File: src/rtl/nibble_seq_pkg.sv
// nibble_seq_pkg: shared state encoding, default sizing and derived widths for nibble_seq_ctrl
package nibble_seq_pkg;
    typedef enum logic {LOAD = 1'b0, PLAY = 1'b1} state_t;
    localparam int DEF_DEPTH = 8;
    localparam int DEF_STEP_CYCLES = 4;
    localparam int PTR_W = $clog2(DEF_DEPTH);
    localparam int CNT_W = $clog2(DEF_DEPTH + 1);
    localparam int TICK_W = $clog2(DEF_STEP_CYCLES);
endpackage

File: src/rtl/edge_sync.sv
// edge_sync: two-flop synchronizer followed by a one-cycle rising-edge pulse
module edge_sync (
    input  logic clk,
    input  logic reset,
    input  logic sig,
    output logic rise
);
    logic s1, s2, s3;
    always_ff @(posedge clk) begin
        if (!reset) {s1, s2, s3} <= 3'b000;
        else {s1, s2, s3} <= {sig, s1, s2};
    end
    assign rise = s2 & ~s3;
endmodule

File: src/rtl/nibble_seq_ctrl.sv
// nibble_seq_ctrl: assembles strobed nibbles into a byte program and plays it back at a fixed step rate
module nibble_seq_ctrl
    import nibble_seq_pkg::*;
#(
    parameter int DEPTH = DEF_DEPTH,
    parameter int STEP_CYCLES = DEF_STEP_CYCLES
) (
    input  logic       clk,
    input  logic       reset,
    input  logic [3:0] din,
    input  logic       valid,
    input  logic       toggle,
    output logic [7:0] dout,
    output logic       mode,
    output logic       full
);
    localparam int PW = $clog2(DEPTH);
    localparam int CW = $clog2(DEPTH + 1);
    localparam int TW = $clog2(STEP_CYCLES);
    state_t state;
    logic phase, paused, val_ev, tog_ev, we;
    logic [3:0] lo_nib;
    logic [7:0] last;
    logic [PW-1:0] wr_ptr, rd_ptr;
    logic [CW-1:0] count;
    logic [TW-1:0] tick;
    logic [7:0] mem [DEPTH];
    edge_sync u_valid (.clk(clk), .reset(reset), .sig(valid), .rise(val_ev));
    edge_sync u_toggle (.clk(clk), .reset(reset), .sig(toggle), .rise(tog_ev));
    assign full = count == CW'(DEPTH);
    assign mode = state == PLAY;
    assign dout = (state == PLAY) ? mem[rd_ptr] : last;
    assign we = state == LOAD && !tog_ev && val_ev && phase && !full;
    always_ff @(posedge clk) begin
        if (we) mem[wr_ptr] <= {din, lo_nib};
    end
    // a toggle event always wins; a coincident valid event is simply ignored
    always_ff @(posedge clk) begin
        if (!reset) begin
            state <= LOAD;
            phase <= 1'b0;
            lo_nib <= 4'h0;
            last <= 8'h00;
            wr_ptr <= '0;
            count <= '0;
            rd_ptr <= '0;
            tick <= '0;
            paused <= 1'b0;
        end else if (tog_ev) begin
            phase <= 1'b0;
            if (state == PLAY) begin
                state <= LOAD;
                count <= '0;
                wr_ptr <= '0;
                last <= 8'h00;
            end else if (count != '0) begin
                state <= PLAY;
                rd_ptr <= '0;
                tick <= '0;
                paused <= 1'b0;
            end
        end else if (state == LOAD) begin
            if (val_ev && !phase) begin
                lo_nib <= din;
                phase <= 1'b1;
            end else if (val_ev) begin
                phase <= 1'b0;
                if (!full) begin
                    last <= {din, lo_nib};
                    wr_ptr <= wr_ptr + PW'(1);
                    count <= count + CW'(1);
                end
            end
        end else begin
            if (val_ev) paused <= ~paused;
            if (!paused) begin
                tick <= (tick == TW'(STEP_CYCLES - 1)) ? '0 : tick + TW'(1);
                if (tick == TW'(STEP_CYCLES - 1))
                    rd_ptr <= (CW'(rd_ptr) == count - CW'(1)) ? '0 : rd_ptr + PW'(1);
            end
        end
    end
endmodule

File: config.mk
export PLATFORM = asap7
export DESIGN_NAME = nibble_seq_ctrl
export DESIGN_NICKNAME = d
export VERILOG_FILES = /design/src/rtl/nibble_seq_pkg.sv /design/src/rtl/edge_sync.sv /design/src/rtl/nibble_seq_ctrl.sv
export SDC_FILE = /design/constraint.sdc
export NUM_CORES = 1
export LEC_CHECK = 0
export ABC_AREA = 1
export CORE_ASPECT_RATIO = 1.25
export CORE_MARGIN = 2
export CORE_UTILIZATION = 61
export CORNER = BC
export CTS_CLUSTER_SIZE = 12
export DETAILED_ROUTE_END_ITERATION = 10
export DONT_BUFFER_PORTS = 1
export PLACE_DENSITY = 0.89
export SLEW_MARGIN = 10
export SYNTH_ARGS = -nofsm -noshare
export SYNTH_HDL_FRONTEND = slang
export SYNTH_SLANG_ARGS = --single-unit
File: constraint.sdc
# times in ps, capacitances in fF
create_clock -name clk -period 380 [get_ports clk]
set_input_delay 57 -clock clk [delete_from_list [all_inputs] [get_ports clk]]
set_output_delay 57 -clock clk [all_outputs]
set_load 5 [all_outputs]
After elaboration in Yosys (flattened, before gate mapping)
Memory sizes are Yosys's and may differ from the RTL's. A register that Yosys moved wholly into a read port is not among the register bits. Cells that the tools add are included.

Add/subtract/negate cells: 5. Equality and inequality tests: 9. Multiplexer cells: 45. Bitwise logic cells: 8. Reductions and logical operators: 22.

Operator list (count): $mux W8 (7); $mux W3 (15); $mux W4 (6); $mux W2 (6); $reduce_bool A2 Y1 (6); $mux W1 (11); $reduce_and A5 Y1 (2); $reduce_and A4 Y1 (2); $add A3 B1 Y3 const B (2); $ne A2 B1 Y1 const B (3); $ne A2 B2 Y1 const B (3); $not A1 Y1 (6); $logic_and A1 B1 Y1 (5); $add A4 B1 Y4 const B (1); $eq A3 B4 Y1 (1); $eq A4 B4 Y1 const B (1); $reduce_bool A4 Y1 (1); $sub A4 B1 Y4 const B (1); $logic_not A1 Y1 (3); $reduce_and A3 Y1 (1); $add A2 B1 Y2 const B (1); $and A1 B1 Y1 (2); $eq A2 B2 Y1 const B (1); $reduce_and A2 Y1 (1); $reduce_or A2 Y1 (1).

Register bits after elaboration: 33. RAM bits: 64. Input bits: 8. Output and inout bits: 10. Word-level logic and storage cells: 105. Memories: 1.

Memories: mem (depth 8, bits a word 8, read ports 1, clocked after memory_dff 1, write ports 1, line nibble_seq_ctrl.sv:27) `logic [7:0] mem [DEPTH];`.

Depth between registers and ports, before layout
Gate-level depths: netlist (run 1).

Depth after elaboration: 9. Gate-level depth with buffers: 10. Gate-level depth less buffers: 8.

Modules after synthesis
A second synthesis (run 1) with hierarchy kept.

Cell total of the unflattened synthesis: 654. Area total of the unflattened synthesis: 81.109 um2.

Modules (own cells, without submodules): nibble_seq_ctrl (instances 1, cells each 636, area each 78.047 um2, sequential area each 27.410 um2); edge_sync (instances 2, cells each 9, area each 1.531 um2, sequential area each 0.875 um2).

Least setup slack after synthesis (run 1)
Ideal clock, no wire load.

Kind: flip-flop to flip-flop. From: register u_toggle.s3. To: memory mem[3][4]. Setup time: 15.4 ps. Data arrival time: 197.0 ps. Data required time: 364.6 ps. Path slack: 167.6 ps. Stages on the path, launching flop included: 11. Path buffers: 2. Period minus slack after synthesis: 212.4 ps. Cell sequence: DFFHQNx1 -> INVx3 -> NOR2x2 -> INVx4 -> OAI21x1 -> NOR2x2 -> BUFx6f -> NAND2x2 -> BUFx12f -> OAI21x1 -> NAND2x2.

Word-level cells in the longest chain between the ends: 9.

RTL lines: start, declared (line edge_sync.sv:8) `logic s1, s2, s3;`; start signal, assigned (line edge_sync.sv:11) `else {s1, s2, s3} <= {sig, s1, s2};`; $not A1 Y1 (line edge_sync.sv:13) `assign rise = s2 & ~s3;`; $and A1 B1 Y1 (line edge_sync.sv:13); $logic_not A1 Y1 (line nibble_seq_ctrl.sv:33) `assign we = state == LOAD && !tog_ev && val_ev && phase && !full;`; $logic_and A1 B1 Y1 (4 in a row) (line nibble_seq_ctrl.sv:33); $mux W1 (line nibble_seq_ctrl.sv:35) `if (we) mem[wr_ptr] <= {din, lo_nib};`; $mux W1 (not written as such) (line nibble_seq_ctrl.sv:35); end, declared (line nibble_seq_ctrl.sv:27).

Every way passes these cells.

==> run_results.csv, run 1 <==
group,metric,value,unit
run_status,status,"finished, final reports clean",
critical_path,timing_worst_setup_path_type,"reg -> out",
cts,cts_buffers,9,
placement,io_buffers,0,
job,drv_cap,0,
die,start_util,62.7,%
route,routedWlPerCell,2.11,um
timing,max_freq,3040,MHz
cts,max-clock-path-buffers,2,
die,die_x,14.4,um
cts,ctsHoldBuffers,0,
global_routing,grt_overflow,0,
timing,finalSetupViolCount,0,
power_and_ir_drop,swShare,23.4,%
cts,cts_tree,"done",
power_and_ir_drop,p_sw,0.000164,W
logic_synthesis,avgSynthCellArea,0.126,um2
global_routing,grt_use_total,7.79,%
logic_synthesis,synth_xor_area_share,0.586,%
timing,holdWs,5.69,ps
timing,tightest_slew,166,ps
die,core,131,um2
logic_synthesis,synth_comb_area_leader,"simple AND/OR/NAND/NOR gates",
die,dieArea,244,um2
critical_path,reg2reg_depth,8,
route,drtPass1Iterations,4,
route,drc,0,
finish,nets,634,
worst_hold_path,hold_path_class,"in -> reg",
critical_path,path_cells,"INVx1, AO21x1, AO21x1, AO21x1, OAI21x1",
power_and_ir_drop,clkPwrFrac,34.0,%
power_and_ir_drop,p_leak,52.8,nW
finish,design_area,83.6,um2
critical_path,start_kind,"register",
finish,final_cell_mix,"DFFHQNx1, INVx1, NAND2x1, AO21x1, OAI21x1",
critical_path,crit_path_frequent_cell,"AO21x1",
global_routing,grt_pass1_wl,2470,um
critical_path,critPathRequiredTime,323,ps
critical_path,crit_arrival,272,ps
cts,htree_levels,3,
die,die_h,17.0,um
finish,layout_commonest_cell,"DFFHQNx1",
finish,final_layout_size_suffix_gt1_share,15.4,%
route,num_vias,5252,
critical_path,worst_setup_path_end_kind,"output pin",
timing,fin_crit_sh,86.5,%
die,io-pin-count,18,
global_routing,first_global_vias,5031,
cts,cts_setup_buffers,0,
placement,hpwl,1140,um
critical_path,slowest_delay,67,ps
power_and_ir_drop,p_seq_share,58.8,%
critical_path,slowest_stage,"DFFHQNx1",
timing,slew_headroom,48.0,%
route,drt_wl_total,1530,um
route,viasPerCell,7.24,
cts,clkTransAtPathRegs,20,ps
power_and_ir_drop,power.density,8390,mW/mm2
power_and_ir_drop,internal-power,0.000537,W
logic_synthesis,post_synth_num_cell_types,28,
cts,ctsRootBufferMaster,"BUFx4",
placement,postPlaceCellArea,81.8,um2
die,placementRows,47,
logic_synthesis,syn_inst,650,
logic_synthesis,synth_compound_area_share,24.7,%
critical_path,cp_max_fo,22,
finish,num_antenna_cells,0,
timing,rsz0062_at_grt,"false",
timing,skew,2.97,ps
logic_synthesis,synth-seq-cells,100,
power_and_ir_drop,peakVddDrop,3340,uV
route,drtIter0Drc,152,
cts,clock_latency,49,ps
worst_hold_path,hold_depth,1,
placement,gp_routability_congestion,0.619,
logic_synthesis,synth_simple_gate_area_share,30.7,%
power_and_ir_drop,combPwrFrac,7.2,%
timing,fin_ws,51.1,ps
route,drt.antenna.violating_nets,0,
global_routing,grt_max_degree,39,
cts,clkSinkCount,100,
cts,cts.repair.resized,0,
timing,final_max_slew_viol_count,0,
timing,layout_min_cycle_time,329,ps
logic_synthesis,yosysWarningCount,1,
placement,pre_cts_ws,110,ps
logic_synthesis,syn_area,82.1,um2
finish,areaGrowthSynthToFinish,1.78,%
logic_synthesis,yosys.area_share.adder,0,%
logic_synthesis,yosysSeqAreaShare,35.5,%
timing,hold_viol_final,0,
timing,finalSetupTns,0,ps
logic_synthesis,syn_nets,658,
==> layout make-up <==
type	instances	area [um2]
multi-input combinational	433	46.0
inverter	77	3.47
fill	653	47.3
timing repair buffer	5	0.437
clock buffer	16	1.79
tap	94	2.74
sequential	100	29.2
==> kinds of logic (layout without fill, tap and decap cells) <==
logic type	after synthesis	count (layout)
AOI/OAI and AO/OA	193	193
xor gates and xnor gates	3	3
buffers and inverters	117	98
DFF	100	100
and+or+nand+nor	237	237
==> synth_stat cells, drive strengths merged <==
| master | instances | area, um2 |
|---|---|---|
| AND2 | 9 | 0.787 |
| AND3 | 43 | 3.76 |
| AND4 | 1 | 0.102 |
| AO21 | 63 | 5.51 |
| AOI21 | 45 | 5.25 |
| AOI211 | 1 | 0.175 |
| BUF | 40 | 3.51 |
| DFFHQN | 100 | 29.2 |
| INV | 77 | 3.47 |
| NAND2 | 91 | 9.42 |
| NAND3 | 34 | 5.45 |
| NOR2 | 54 | 4.90 |
| NOR3 | 3 | 0.612 |
| OA21 | 31 | 3.16 |
| OAI21 | 53 | 6.18 |
| OR3 | 1 | 0.0875 |
| OR4 | 1 | 0.102 |
| XNOR2 | 1 | 0.160 |
| XOR2 | 2 | 0.321 |
==> registers in the layout, indices dropped and copies added, names as in the netlist, named ones only <==
name         count
u_toggle.s1      1
wr_ptr           3
phase            1
u_toggle.s2      1
rd_ptr           3
u_toggle.s3      1
last             8
mode             1
tick             2
count            4
u_valid.s1       1
u_valid.s2       1
u_valid.s3       1
lo_nib           4
mem             64
paused           1
==> worst max-delay path, delay by kind of cell, from the launching register on <==
kind,cells,cell delay (ps)
compound gates,4,84
flops,1,67
buf+inv,1,64
==> path summary, 6_finish.rpt <==
| check | endpoint | start | slack [ps] |
|---|---|---|---|
| max reg2reg | mem[0][3] | u_toggle.s3 | 112 |
| max | dout[5] | register | 51 |
| min | u_toggle.s1 | toggle | 6 |
| min reg2reg | u_valid.s2 | u_valid.s1 | 34 |
==> power groups by stage <==
stage	Sequential (W)	Clock (W)	Combinational (W)
CTS	0.000412	0.000239	0.0000504
finish	0.000412	0.000239	0.0000505
floorplan	0.000427	0	0.0000517
global route	0.000412	0.000249	0.0000527
global placement	0.000428	0	0.0000492
detailed placement	0.000428	0	0.0000504
==> stage by stage <==
step           instances  power, W  utilization (%)
5_1_grt              725  0.000714             63.9
3_5_place_dp         709  0.000478             62.5
2_1_floorplan        650  0.000479                -
6_report             725  0.000701             63.9
4_1_cts              725  0.000701             63.9
3_3_place_gp         709  0.000477             62.5
==> routing by layer <==
layer / track usage [%] / routed length, um / up-vias
M1: - / - / 2066
M2: 16.0 / 519 / 2859
M3: 17.3 / 819 / 292
M4: 1.43 / 137 / 35
M5: 2.66 / 57 / 0
M6: 0 / 0 / 0
M7: 0 / 0 / -
No activity file was read; power rests on OpenSTA's default activity.
==> inputs of run 2 (changes only) <==
--- a/config.mk
+++ b/config.mk
@@ -5,7 +5,6 @@
 export SDC_FILE = /design/constraint.sdc
 export NUM_CORES = 1
 export LEC_CHECK = 0
-export ABC_AREA = 1
 export CORE_ASPECT_RATIO = 1.25
 export CORE_MARGIN = 2
 export CORE_UTILIZATION = 61
==> run_results.csv, run 2 <==
group,metric,value,unit
timing,fin_crit_sh,92.4,%
die,placementRows,43,
critical_path,r2r-start,"mode",
timing,final_max_slew_viol_count,0,
worst_hold_path,hold-path-endpoint,"u_valid.s1",
critical_path,crit_family,"flip-flops",
route,drtPass1Iterations,4,
timing,max_freq,2850,MHz
logic_synthesis,synth-seq-cells,100,
cts,clkSinkCount,100,
die,start_util,63.1,%
finish,nets,526,
power_and_ir_drop,power.density,9870,mW/mm2
global_routing,first_global_vias,4050,
cts,clock_latency,49,ps
critical_path,start_kind,"register",
route,drt.antenna.violating_nets,0,
route,routedWlPerCell,2.15,um
route,drc,0,
run_status,status,"finished, final reports clean",
placement,pre_cts_ws,95.0,ps
finish,fillers,516,
finish,areaGrowthSynthToFinish,0.997,%
logic_synthesis,syn_nets,553,
cts,cts.repair.resized,0,
cts,clkTransAtPathRegs,21,ps
critical_path,r2r_end,"mem[6][2]",
logic_synthesis,post_synth_num_cell_types,30,
finish,regMostFlops,"mem",
timing,layout_min_cycle_time,351,ps
finish,final_layout_size_suffix_gt1_share,28.5,%
route,drt_wl_total,1310,um
timing,holdWs,5.46,ps
cts,htree_levels,3,
finish,reg_top3,"mem x64, last x8",
route,drtIter0Drc,104,
timing,fin_ws,28.9,ps
finish,num_antenna_cells,0,
job,drv_cap,0,
worst_hold_path,hold_path_class,"in -> reg",
die,core,109,um2
critical_path,reg2reg_depth,6,
placement,gp_routability_congestion,0.616,
cts,cts_setup_buffers,0,
critical_path,worst_setup_path_end_kind,"output pin",
cts,cts_tree,"done",
critical_path,timing_worst_setup_path_type,"reg -> out",
power_and_ir_drop,peakVddDrop,5760,uV
timing,hold_viol_final,0,
logic_synthesis,synth.area.top_cells,"DFFHQNx1, NAND2x1, OA21x2",
critical_path,critPathBufInv,1,
logic_synthesis,yosysWarningCount,1,
die,die_h,15.9,um
route,viasPerCell,7.52,
logic_synthesis,yosys-top-cells-count,"DFFHQNx1, NAND2x1, INVx1",
logic_synthesis,syn_area,68.8,um2
global_routing,grt_use_total,7.44,%
global_routing,grt_overflow,0,
die,die_x,13.5,um
critical_path,path_cells,"BUFx6f, OA211x2, OR3x1, AND3x1, AO21x1",
timing,skew,3.83,ps
logic_synthesis,yosysMostFrequentCell,"DFFHQNx1",
die,io-pin-count,18,
timing,slew_headroom,64.2,%
die,dieArea,214,um2
finish,largest_reg_flops,64,
global_routing,grt_pass1_wl,2020,um
critical_path,slowest_stage,"DFFHQNx2",
critical_path,cp_max_fo,48,
critical_path,crit_arrival,294,ps
logic_synthesis,synth_top_area_share,42.4,%
critical_path,reg2reg_slack,91,ps
route,num_vias,4575,
finish,layout_commonest_cell,"DFFHQNx1",
cts,ctsHoldBuffers,0,
logic_synthesis,yosys.area.top_type,"DFFHQNx1",
timing,finalSetupViolCount,0,
placement,hpwl,937,um
cts,cts_buffers,9,
finish,final_cell_mix,"DFFHQNx1, NAND2x1, INVx1, OA21x2, OA211x2",
logic_synthesis,async_reset_ff_share,0,%
timing,rsz0062_at_grt,"false",
worst_hold_path,hp-start,"valid",
cts,ctsRootBufferMaster,"BUFx4",
logic_synthesis,yosysSeqAreaShare,42.4,%
placement,io_buffers,0,
worst_hold_path,hold_depth,1,
critical_path,critPathRequiredTime,323,ps
logic_synthesis,syn_inst,545,
timing,tightest_slew,115,ps
logic_synthesis,ys.flop_type,"DFFHQNx1",
logic_synthesis,avgSynthCellArea,0.126,um2
power_and_ir_drop,p_leak,47.9,nW
cts,max-clock-path-buffers,2,
critical_path,slowest_delay,72,ps
global_routing,grt_max_degree,49,
timing,finalSetupTns,0,ps
-- run 2: cell types whose count changed after synthesis, sizes merged, moves of 11 or more --
cell / delta
AOI21: -44
INV: -11
AO21: -29
OAI21: -53
OR3: +26
NAND3: -33
OA21: +18
AND2: +20
OA211: +38
AND3: -25
NOR2: -39
-- run 2: worst max-delay path by stage --
stage                        start        end  slack (ps)  cells past startpoint
after CTS                 register    dout[7]          54                      5
after global placement        mode  mem[6][7]          97                      6
after floorplan           register    dout[3]         144                      7
after detailed placement      mode  mem[6][0]          95                      6
final                     register    dout[4]          29                      5
after global routing      register    dout[7]          35                      5
-- run 2: layout make-up --
type	count	area (um2)	area share (%)
clock buffers	12	1.34	1.93
clock inverters	3	0.248	0.357
inverters	66	2.89	4.16
multi-input cells	339	33.1	47.6
flip-flops and latches	100	29.2	42.0
well taps	86	2.51	3.61
repair buffers	2	0.233	0.336
-- run 2: worst reg2reg max path: cells and delay by family (launching register included) --
kind,cells,stage delay [ps]
compound gates,1,18
flops,1,71
buf+inv,1,17
simple gates,4,175
-- run 2: power by group --
part / internal (W) / switching (W) / total, W / leakage [nW]
logic: 0.0000284 / 0.0000195 / 0.0000480 / 31.0
registers: 0.000409 / 0.00000895 / 0.000418 / 15.7
clock network: 0.0000892 / 0.000130 / 0.000219 / 1.22
-- run 2: routing by layer --
layer | GRT usage, % | up-vias | wire (um)
M1 | - | 1752 | -
M7 | 0 | - | 0
M5 | 2.79 | 0 | 58
M3 | 15.7 | 313 | 671
M2 | 15.6 | 2468 | 420
M6 | 0 | 0 | 0
M4 | 1.97 | 42 | 156
-- run 2: kinds of logic after synthesis --
family / Yosys count / synth area share (%)
xor gates and xnor gates: 3 / 0.699
buffers and inverters: 106 / 9.52
and+or+nand+nor: 203 / 27.0
DFF: 100 / 42.4
AOI/OAI and AO/OA: 133 / 20.4
-- run 2: per-stage QoR --
step	utilization [%]	cells	area (um2)	total power, W
after floorplan	-	545	68.8	0.000480
after detailed placement	62.2	593	67.9	0.000482
final	63.7	608	69.5	0.000686
after global routing	63.7	608	69.5	0.000700
after CTS	63.7	608	69.5	0.000686
after global placement	62.2	593	67.9	0.000481
==> inputs of run 3 (changes only) <==
==> constraint.sdc (replaced) <==
# times in ps, capacitances in fF
create_clock -name clk -period 380 [get_ports clk]
set_input_delay 76 -clock clk [delete_from_list [all_inputs] [get_ports clk]]
set_output_delay 76 -clock clk [all_outputs]
set_load 5 [all_outputs]
==> run_results.csv, run 3 (synthesis gave the netlist of run 2 again) <==
group,metric,value,unit
run_status,status,"finished, final reports clean",
critical_path,cp.depth,6,
cts,ctsRootBufferMaster,"BUFx4",
critical_path,cp_max_fo,26,
finish,nets,528,
worst_hold_path,hold_path_class,"in -> reg",
route,num_vias,4512,
power_and_ir_drop,p_leak,49.7,nW
route,drtIter0Drc,130,
finish,final_layout_size_suffix_gt1_share,29.0,%
cts,cts_setup_buffers,0,
global_routing,grt_use_total,7.35,%
job,drv_cap,0,
critical_path,critPathRequiredTime,304,ps
route,routedWlPerCell,2.10,um
cts,clkSinkCount,100,
finish,num_antenna_cells,0,
critical_path,slowest_delay,81,ps
die,start_util,63.1,%
timing,slew_headroom,66.9,%
die,core,109,um2
global_routing,grt_overflow,0,
power_and_ir_drop,power.density,11200,mW/mm2
critical_path,slowest_stage,"DFFHQNx2",
worst_hold_path,hold_depth,1,
route,drtPass1Iterations,3,
global_routing,grt_max_degree,27,
placement,hpwl,916,um
placement,pre_cts_ws,91.4,ps
die,die_h,15.9,um
timing,skew,3.75,ps
cts,clkTransAtPathRegs,23,ps
critical_path,timing_worst_setup_path_type,"reg -> out",
critical_path,crit_arrival,267,ps
die,placementRows,43,
finish,largest_reg_flops,64,
die,io-pin-count,18,
critical_path,worst_setup_path_end_kind,"output pin",
placement,io_buffers,0,
timing,fin_crit_sh,90.2,%
critical_path,reg2reg_depth,6,
cts,cts_buffers,9,
finish,fillers,524,
route,viasPerCell,7.38,
timing,tightest_slew,106,ps
timing,fin_ws,37.3,ps
cts,cts.repair.resized,0,
cts,max-clock-path-buffers,2,
finish,layout_commonest_cell,"DFFHQNx1",
finish,final_cell_mix,"DFFHQNx1, NAND2x1, INVx1, OA21x2, OA211x2",
route,drt_wl_total,1280,um
timing,hold_viol_final,0,
cts,htree_levels,3,
finish,reg_top3,"mem x64, last x8",
cts,clock_latency,50,ps
timing,finalSetupViolCount,0,
global_routing,grt_pass1_wl,2030,um
timing,layout_min_cycle_time,343,ps
cts,ctsHoldBuffers,0,
power_and_ir_drop,peakVddDrop,5330,uV
die,dieArea,214,um2
timing,finalSetupTns,0,ps
critical_path,path_cells,"BUFx6f, NAND2x1, OA211x2, OR3x1, AND3x1, AO21x1",
critical_path,crit_family,"flip-flops",
timing,max_freq,2920,MHz
route,drt.antenna.violating_nets,0,
critical_path,critPathBufInv,1,
route,drc,0,
placement,gp_routability_congestion,0.589,
finish,areaGrowthSynthToFinish,3.05,%
die,die_x,13.5,um
global_routing,first_global_vias,4066,
timing,final_max_slew_viol_count,0,
cts,cts_tree,"done",
timing,rsz0062_at_grt,"false",
finish,regMostFlops,"mem",
critical_path,start_kind,"register",
[run 3: cell types whose count changed in the layout (fill, tap and decap cells not counted)]
cell,change
BUFx4f,-1
BUFx3,+1
BUFx6f,+1
INVx6,+2
INVx5,-1
BUFx2,-1
BUFx24,+3
INVx3,-1
[run 3: worst paths after layout]
check | slack (ps) | to | start
worst min-delay path | 23 | u_valid.s1 | valid
worst max-delay path | 37 | dout[5] | register
worst max register to register | 88 | mem[6][5] | mode
worst min register to register | 33 | u_toggle.s2 | u_toggle.s1
[run 3: area by class of cell]
cell class,instances,area [um2],share of cell area (%)
sequential,100,29.2,41.2
inverter,66,2.89,4.07
tap,86,2.51,3.54
timing repair buffer,4,0.467,0.658
clock inverter,3,0.306,0.432
clock buffer,13,2.46,3.48
multi-input combinational,339,33.1,46.7
[run 3: power by group]
group / switching (W) / total [W] / internal (W)
Sequential: 0.00000895 / 0.000418 / 0.000409
Clock: 0.000145 / 0.000330 / 0.000186
Combinational: 0.0000199 / 0.0000484 / 0.0000285
[run 3: routing by layer]
metal,share of wire [%],wire (um),track usage (%),up-vias
M7,0,0,0,-
M5,2.8,36,1.94,0
M4,8.7,112,1.65,29
M6,0,0,0,0
M2,34,441,15.4,2444
M1,-,-,-,1757
M3,54,692,16.4,282
[run 3: metrics by stage]
stage | total power [W] | hold slack (ps) | std cells | utilization (%) | instance area (um2)
3_5_place_dp | 0.000482 | 34.5 | 595 | 62.4 | 68.1
2_1_floorplan | 0.000480 | 32.8 | 545 | - | 68.8
5_1_grt | 0.000810 | 20.5 | 611 | 65.0 | 70.9
6_report | 0.000797 | 23.1 | 611 | 65.0 | 70.9
4_1_cts | 0.000795 | 22.6 | 611 | 65.0 | 70.9
3_3_place_gp | 0.000482 | 34.5 | 595 | 62.4 | 68.1
[run 3: worst register-to-register path, stage delays in order, from the launching register on]
cell and delay (ps):
DFFHQNx1 70, INVx1 18, OR4x2 40, OR3x1 43, OR4x1 71, NAND2x1 25
OA21x2 18
